**config.mk**
```make
export PLATFORM = ihp-sg13g2
export DESIGN_NAME = keypad_code_lock
export DESIGN_NICKNAME = d
export VERILOG_FILES = /design/src/rtl/lock_pkg.sv /design/src/rtl/code_entry_buffer.sv /design/src/rtl/keypad_code_lock.sv
export SDC_FILE = /design/constraint.sdc
export NUM_CORES = 1
export LEC_CHECK = 0
export BUFFER_PORTS_ARGS = -buffer_cell sg13g2_buf_4
export CAP_MARGIN = 20
export CORE_ASPECT_RATIO = 1.5
export CORE_MARGIN = 17
export CORE_UTILIZATION = 63
export CTS_CLUSTER_SIZE = 4
export DETAILED_ROUTE_END_ITERATION = 16
export GPL_ROUTABILITY_DRIVEN = 0
export GPL_TIMING_DRIVEN = 0
export PLACE_DENSITY_LB_ADDON = 0.3
export SLEW_MARGIN = 30
export SYNTH_ARGS = -nofsm -noshare
export SYNTH_HDL_FRONTEND = slang
export SYNTH_SLANG_ARGS = --single-unit
```
**constraint.sdc**
```tcl
create_clock -name clk -period 3.9 [get_ports clk]
set_input_delay 0.78 -clock clk [delete_from_list [all_inputs] [get_ports clk]]
set_output_delay 0.78 -clock clk [all_outputs]
set_load 0.03 [all_outputs]
```
**src/rtl/lock_pkg.sv**
```systemverilog
// Shared types and key constants for the keypad code lock.
package lock_pkg;

    typedef enum logic [2:0] {
        StLocked,
        StEntry,
        StCheck,
        StUnlocked,
        StProgram,
        StLockout
    } lock_state_t;

    typedef struct packed {
        logic locked;
        logic unlocked;
        logic alarm;
    } lock_status_t;

    localparam logic [3:0] KEY_ENTER = 4'hA;
    localparam logic [3:0] KEY_PROG  = 4'hB;
    localparam logic [3:0] KEY_CLEAR = 4'hC;
    localparam logic [3:0] KEY_LOCK  = 4'hD;

    function automatic lock_status_t st_status(lock_state_t s);
        lock_status_t r;
        r.locked   = (s == StLocked) || (s == StEntry) || (s == StCheck) || (s == StLockout);
        r.unlocked = (s == StUnlocked) || (s == StProgram);
        r.alarm    = (s == StLockout);
        return r;
    endfunction

endpackage

```
**src/rtl/code_entry_buffer.sv**
```systemverilog
// Digit entry shift register with saturating count and per-position blank flags.
module code_entry_buffer #(
    parameter int unsigned CODE_LEN = 4
) (
    input  logic                          clk,
    input  logic                          rst,
    input  logic                          shift,
    input  logic                          clear,
    input  logic [3:0]                    digit,
    output logic [4*CODE_LEN-1:0]         digits,
    output logic [CODE_LEN-1:0]           blank,
    output logic [$clog2(CODE_LEN+1)-1:0] count
);

    localparam int unsigned DW = 4 * CODE_LEN;
    localparam int unsigned CW = $clog2(CODE_LEN + 1);

    always_ff @(posedge clk) begin
        if (rst || clear) begin
            digits <= '0;
            blank  <= '1;
            count  <= '0;
        end else if (shift) begin
            // Oldest digit falls off the top once the buffer is full.
            digits <= (digits << 4) | DW'(digit);
            blank  <= blank << 1;
            if (count != CW'(CODE_LEN)) begin
                count <= count + 1'b1;
            end
        end
    end

endmodule

```
**src/rtl/keypad_code_lock.sv**
```systemverilog
// Code-entry lock core: state machine, timers, stored code and display mux phase.
module keypad_code_lock
    import lock_pkg::*;
#(
    parameter int unsigned          CODE_LEN      = 4,
    parameter int unsigned          MAX_TRIES     = 3,
    parameter int unsigned          LOCKOUT_TICKS = 10,
    parameter int unsigned          RELOCK_TICKS  = 5,
    parameter logic [4*CODE_LEN-1:0] DEFAULT_CODE = 16'h1234,
    parameter int unsigned          MUX_PHASES    = 2
) (
    input  logic                           clk,
    input  logic                           rst,
    input  logic                           key_valid,
    input  logic [3:0]                     key_code,
    input  logic                           sec_tick,
    input  logic                           mux_tick,
    output logic [4*CODE_LEN-1:0]          disp_digits,
    output logic [CODE_LEN-1:0]            disp_blank,
    output logic [$clog2(MUX_PHASES)-1:0]  mux_sel,
    output logic                           locked,
    output logic                           unlocked,
    output logic                           alarm,
    output logic [$clog2(MAX_TRIES+1)-1:0] fail_cnt
);

    localparam int unsigned TMAX = (LOCKOUT_TICKS > RELOCK_TICKS) ? LOCKOUT_TICKS : RELOCK_TICKS;
    localparam int unsigned TW   = $clog2(TMAX + 1);
    localparam int unsigned CW   = $clog2(CODE_LEN + 1);
    localparam int unsigned MW   = $clog2(MUX_PHASES);

    lock_state_t             state;
    lock_status_t            status;
    logic [4*CODE_LEN-1:0]   stored;
    logic [TW-1:0]           timer;
    logic [CW-1:0]           count;
    logic                    is_digit, shift, clear, full, match;
    logic                    k_enter, k_prog, k_clear, k_lock;

    assign is_digit = key_valid && (key_code <= 4'd9);
    assign k_enter  = key_valid && (key_code == KEY_ENTER);
    assign k_prog   = key_valid && (key_code == KEY_PROG);
    assign k_clear  = key_valid && (key_code == KEY_CLEAR);
    assign k_lock   = key_valid && (key_code == KEY_LOCK);

    assign full  = (count == CW'(CODE_LEN));
    assign match = full && (disp_digits == stored);
    assign shift = is_digit && (state == StLocked || state == StEntry || state == StProgram);
    // Buffer is emptied on CLEAR, on every exit from CHECK, and on entering/leaving PROGRAM.
    assign clear = (k_clear && state != StLockout) || (state == StCheck) ||
                   (k_enter && state == StProgram) || (k_prog && state == StUnlocked);

    code_entry_buffer #(
        .CODE_LEN (CODE_LEN)
    ) u_buf (
        .clk    (clk),
        .rst    (rst),
        .shift  (shift),
        .clear  (clear),
        .digit  (key_code),
        .digits (disp_digits),
        .blank  (disp_blank),
        .count  (count)
    );

    always_ff @(posedge clk) begin
        if (rst) begin
            state    <= StLocked;
            status   <= st_status(StLocked);
            stored   <= DEFAULT_CODE;
            timer    <= '0;
            fail_cnt <= '0;
        end else begin
            case (state)
                StLocked: begin
                    if (shift) begin
                        state  <= StEntry;
                        status <= st_status(StEntry);
                    end
                end
                StEntry: begin
                    if (k_enter) begin
                        state  <= StCheck;
                        status <= st_status(StCheck);
                    end
                end
                StCheck: begin
                    if (match) begin
                        state    <= StUnlocked;
                        status   <= st_status(StUnlocked);
                        fail_cnt <= '0;
                        timer    <= TW'(RELOCK_TICKS);
                    end else if (32'(fail_cnt) + 32'd1 >= MAX_TRIES) begin
                        state    <= StLockout;
                        status   <= st_status(StLockout);
                        fail_cnt <= fail_cnt + 1'b1;
                        timer    <= TW'(LOCKOUT_TICKS);
                    end else begin
                        state    <= StLocked;
                        status   <= st_status(StLocked);
                        fail_cnt <= fail_cnt + 1'b1;
                    end
                end
                StLockout: begin
                    if (sec_tick) begin
                        if (timer <= TW'(1)) begin
                            state    <= StLocked;
                            status   <= st_status(StLocked);
                            fail_cnt <= '0;
                            timer    <= '0;
                        end else begin
                            timer <= timer - 1'b1;
                        end
                    end
                end
                StUnlocked: begin
                    // An acted-on key takes precedence over a same-cycle tick.
                    if (k_lock) begin
                        state  <= StLocked;
                        status <= st_status(StLocked);
                        timer  <= '0;
                    end else if (k_prog) begin
                        state  <= StProgram;
                        status <= st_status(StProgram);
                    end else if (sec_tick) begin
                        if (timer <= TW'(1)) begin
                            state  <= StLocked;
                            status <= st_status(StLocked);
                            timer  <= '0;
                        end else begin
                            timer <= timer - 1'b1;
                        end
                    end
                end
                StProgram: begin
                    if (k_enter) begin
                        if (full) begin
                            stored <= disp_digits;
                            state  <= StLocked;
                            status <= st_status(StLocked);
                            timer  <= '0;
                        end else begin
                            state  <= StUnlocked;
                            status <= st_status(StUnlocked);
                            timer  <= TW'(RELOCK_TICKS);
                        end
                    end
                end
                default: begin
                    state  <= StLocked;
                    status <= st_status(StLocked);
                end
            endcase
        end
    end

    always_ff @(posedge clk) begin
        if (rst) begin
            mux_sel <= '0;
        end else if (mux_tick) begin
            mux_sel <= (mux_sel == MW'(MUX_PHASES - 1)) ? '0 : mux_sel + 1'b1;
        end
    end

    assign locked   = status.locked;
    assign unlocked = status.unlocked;
    assign alarm    = status.alarm;

endmodule

```
-- Word level (Yosys, flattened, before mapping)
Index checks and enable logic that the tools add are counted.
- input bits: 9
- bits in latches: 0
- output and inout port bits: 26
- memory bits (read-only): 0
- bits in writable memories: 0
- word-level logic and storage cells: 100
- memories: 0
- flip-flop bits (word level): 52
- multiply operators: 0
- reduce and logical (&&, ||, !) cells: 24
- add/subtract/negate cells: 5
- div/mod/pow operators: 0
- order comparisons: 3
- shift operators: 0
- equal/unequal tests: 20
- muxes and demuxes: 36
- bitwise gates (word level): 1
- operators by type and width (operator ; number):
    $mux 3 ; 19
    $pmux 3 s6 ; 2
    $mux 4 ; 7
    $eq 16x16->1 ; 1
    $eq 4x4->1 const B ; 4
    $or 16x4->16 ; 1
    $pmux 4 s4 ; 1
    $logic_and 1x1->1 ; 10
    $ne 2x2->1 const B ; 5
    $eq 3x3->1 const B ; 3
    $ne 3x3->1 const B ; 3
    $reduce_and 3->1 ; 3
    $mux 2 ; 4
    $eq 3x2->1 const B ; 2
    $logic_or 1x1->1 ; 6
    $le 4x1->1 const B ; 1
    $le 4x4->1 const B ; 1
    $pmux 2 s2 ; 1
    $reduce_and 4->1 ; 1
    $reduce_bool 4->1 ; 1
    $sub 4x1->4 const B ; 1
    $add 2x1->3 const B ; 1
    $add 3x1->3 const B ; 1
    $eq 3x1->1 const B ; 1
    other kinds (8) ; 9

-- Longest topological paths before layout
- depth in word-level cells: 7
- depth in mapped cells: 8
- gate-level depth less buffers: 6

-- Hierarchy
From an unflattened synthesis, not the netlist that was laid out.
- cell total of the unflattened synthesis: 346
- area, all modules: 5425.0 µm²
- by module, submodules not included (module ; sequential area each (µm²) ; cells an instance ; instances ; area each (µm²)):
    keypad_code_lock ; 1420.7 ; 244 ; 1 ; 3458.2
    code_entry_buffer ; 1126.7 ; 102 ; 1 ; 1966.8

-- Worst setup path after synthesis
Ideal clock, no wire load.
- path type: input-to-reg
- start point: in key_valid
- end point: reg stored[10]
- arrival time: 1633 ps
- data required time: 3774 ps
- stages on the path: 8
- setup time: 126 ps
- setup slack: 2141 ps
- buffers on the path: 3
- cell sequence: and2_1 > buf_1 > and3_1 > nand3_1 > buf_1 > buf_1 > nand2_1 > a21oi_1
- word-level cells in the longest chain between the ends: 2
- ends and longest elaborated chain (what ; line ; source):
    from (decl) ; keypad_code_lock.sv:14 ; input logic key_valid,
    $logic_and 1x1->1 ; keypad_code_lock.sv:41 ; assign k_enter = key_valid && (key_code == KEY_ENTER);
    $reduce_and 3->1 (no line) ; - ;
    to (signal assigned) ; keypad_code_lock.sv:138 ; stored <= disp_digits;
    to (decl) ; keypad_code_lock.sv:34 ; logic [4*CODE_LEN-1:0] stored;
No other way between the ends.
A chain may end at the register's enable or synchronous reset.

-- Worst setup path after layout
- start point: in key_valid
- end point: reg stored[7]
Same word-level chain as after synthesis.

==> run_results.csv <==
group,metric,value,unit
outcome,status,"finished, final reports clean",
clock_network,cts_buffers,9,
job,cap_viol_max_count,0,
drt,first_pass_iters,4,
drt,wl,10300,µm
setup_path,worstPathMaxFanout,8,
timing,maxSlewHeadroom,84.5,%
setup_path,cp.required,4.01,ns
clock_network,cts_sinks,52,
drt,wire_per_inst,23.2,µm
timing,rsz0062_at_grt,"no",
drt,route.vias.total,2636,
drt,drc,0,
clock_network,cts_setup_buffers,0,
setup_path,crit_path_start_kind,"primary input",
die,std_cell_rows,28,
synth,synth_area_per_cell,15.6,µm²
power,leakagePower,124,nW
drt,drtIter0Drc,222,
drt,top_layer,"Metal5",
drt,ant_nets,0,
die,taps,0,
clock_network,root_buffer,"buf_4",
synth,yosysUniqueCellTypes,30,
clock_network,clk_path_buf_depth,2,
synth,yosysWarnings,1,
die,chipHeight,145,µm
timing,finalCriticalPeriod,1.92,ns
die,coreArea,7770,µm²
global_route,grt_max_degree,9,
layout,areaGrowthSynthToFinish,21.4,%
clock_network,post_cts_resized,0,
synth,synth_area,5180,µm²
timing,drv_fanout,0,
global_route,antenna_found_initial,0,
global_route,grt.total_usage,9.59,%
synth,ys_seq_elements,52,
timing,skew,0.00510,ns
layout,final_nets,449,
timing,tns,0,ns
synth,yosysSeqAreaShare,49.2,%
layout,nFillCells,336,
timing,period_share,49.1,%
timing,final-hold-violation-count,0,
layout,drive_gt1_share,11.1,%
setup_path,arrival,2.02,ns
synth,postSynthCellCount,331,
clock_network,cts_tree,"built",
worst_hold_path,min_path_type,"register to register",
global_route,grt_pass1_wl,16700,µm
timing,max_freq,522,MHz
layout,finalNonFillerCells,442,
clock_network,cts.htree.levels,3,
die,die-area,15700,µm²
setup_path,path_class,"primary input to register",
drt,routed_via_density,5.96,
timing,whs,0.311,ns
die,io_pins,35,
clock_network,clk_latency,0.23,ns
die,fp.dieW,108,µm
drt,drt-metal2-wl,5630,µm
placement,place_inst,429,
layout,num_antenna_cells,0,
power,vdd_drop_max,2.07,mV
timing,timing.final.max_slew_violations,0,
placement,hpwl,8130,µm
clock_network,postCtsHoldBufs,0,
global_route,grt_overflow,0,
global_route,grt_pass1_vias,2565,
drt,metal4_length,1050,µm
setup_path,crit_path_end_kind,"register",
power,cellPowerDensity,163,nW/µm²
drt,metal3_length,3540,µm
placement,port_buffers,34,
timing,setup_viol,0,
clock_network,clk_pin_slew,0.05,ns
die,start_util,66.6,%
timing,worstMarginPinSlew,0.389,ns
[routing by layer]
| metal | track usage (%) | vias up |
|---|---|---|
| Metal1 | - | 1336 |
| Metal2 | 28.5 | 1155 |
| Metal3 | 11.5 | 140 |
| Metal4 | 0.977 | 5 |
| Metal5 | 0 | - |
[worst max-delay path, cell delays in order]
cell and delay [ns]:
buf_4 0.07, and2_1 0.08, buf_1 0.14, and3_1 0.23, nand3_1 0.10, buf_1 0.18, buf_1 0.13, buf_1 0.17
nand2_1 0.07, a21oi_1 0.08
[cell type report]
type                            count  area [µm²]  area share [%]
Tie cell                           52         377            6.00
Buffer                             17         127            2.02
Multi-Input combinational cell    256        2470            39.3
Clock inverter                      4        21.8           0.346
Timing Repair Buffer               47         588            9.35
Clock buffer                        9         131            2.08
Sequential cell                    52        2550            40.5
Inverter                            5        27.2           0.433
[flip-flops by register name, summed over array words and instances (netlist names), 2 cells and up]
| name | flops |
|---|---|
| fail_cnt | 2 |
| state | 3 |
| stored | 16 |
| timer | 4 |
| u_buf.blank | 4 |
| u_buf.count | 3 |
| u_buf.digits | 16 |
[synth_stat cells (all sizes together)]
cell / number / share of area [%]
and3: 5 / 1.2
nor2b: 8 / 1.5
nand2b: 13 / 2.3
and4: 2 / 0.56
tiehi: 1 / 0.14
nor2: 18 / 2.6
nor3: 10 / 1.9
or3: 1 / 0.25
a21oi: 45 / 7.9
a221oi: 5 / 1.4
xnor2: 18 / 5.0
nand3: 7 / 1.2
buf: 17 / 2.5
nand4: 7 / 1.5
o21ai: 11 / 1.9
dfrbpq: 52 / 49
nand3b: 3 / 0.74
and2: 7 / 1.2
nand2: 69 / 9.7
mux2: 6 / 2.1
nor4: 1 / 0.42
a21o: 5 / 1.2
a22oi: 5 / 1.0
xor2: 3 / 0.84
inv: 5 / 0.53
or2: 7 / 1.2
[through the flow]
stage | setup slack, ns | power (mW) | utilization [%] | area (µm²)
2_1_floorplan | 2.14 | 0.790 | - | 5550
3_5_place_dp | 1.76 | 0.827 | 79.0 | 6140
4_1_cts | 2.01 | 1.03 | 80.9 | 6290
5_1_grt | 1.90 | 1.06 | 80.9 | 6290
3_3_place_gp | 1.85 | 0.821 | 77.8 | 6040
6_report | 1.98 | 1.02 | 80.9 | 6290
[power breakdown]
part | switching (mW) | internal (mW) | total, mW
logic | 0.0572 | 0.0335 | 0.0907
clock network | 0.116 | 0.0883 | 0.204
registers | 0.00916 | 0.719 | 0.729
[cell families (layout without fill, tap and decap cells)]
family	Yosys count	in the layout	synth area share, %
buffers and inverters	22	82	2.98
xor gates and xnor gates	21	21	5.88
muxes	6	6	2.10
AOI/OAI and AO/OA	71	71	13.5
and+or+nand+nor	158	158	26.2
DFF	52	52	49.2
other	1	52	0.140
[layout by cell type, fill, tap and decap left out, types with 11 or more instances in the layout]
cell type,netlist,layout
a21oi_1,45,45
buf_1,15,28
buf_4,0,43
dfrbpq_1,52,52
nand2_1,69,69
nand2b_1,13,13
nor2_1,17,17
o21ai_1,11,11
tiehi,1,52
xnor2_1,18,18
[worst paths after layout]
| path | depth (start not counted) | slack (ns) | end | startpoint |
|---|---|---|---|---|
| min reg2reg | 2 | 0.31 | stored[13] | stored[13] |
| max | 10 | 1.98 | stored[7] | key_valid |
| min | 2 | 0.31 | stored[13] | stored[13] |
| max reg2reg | 10 | 2.16 | u_buf.digits[12] | state[0] |
(Power assumes the default switching activity.)
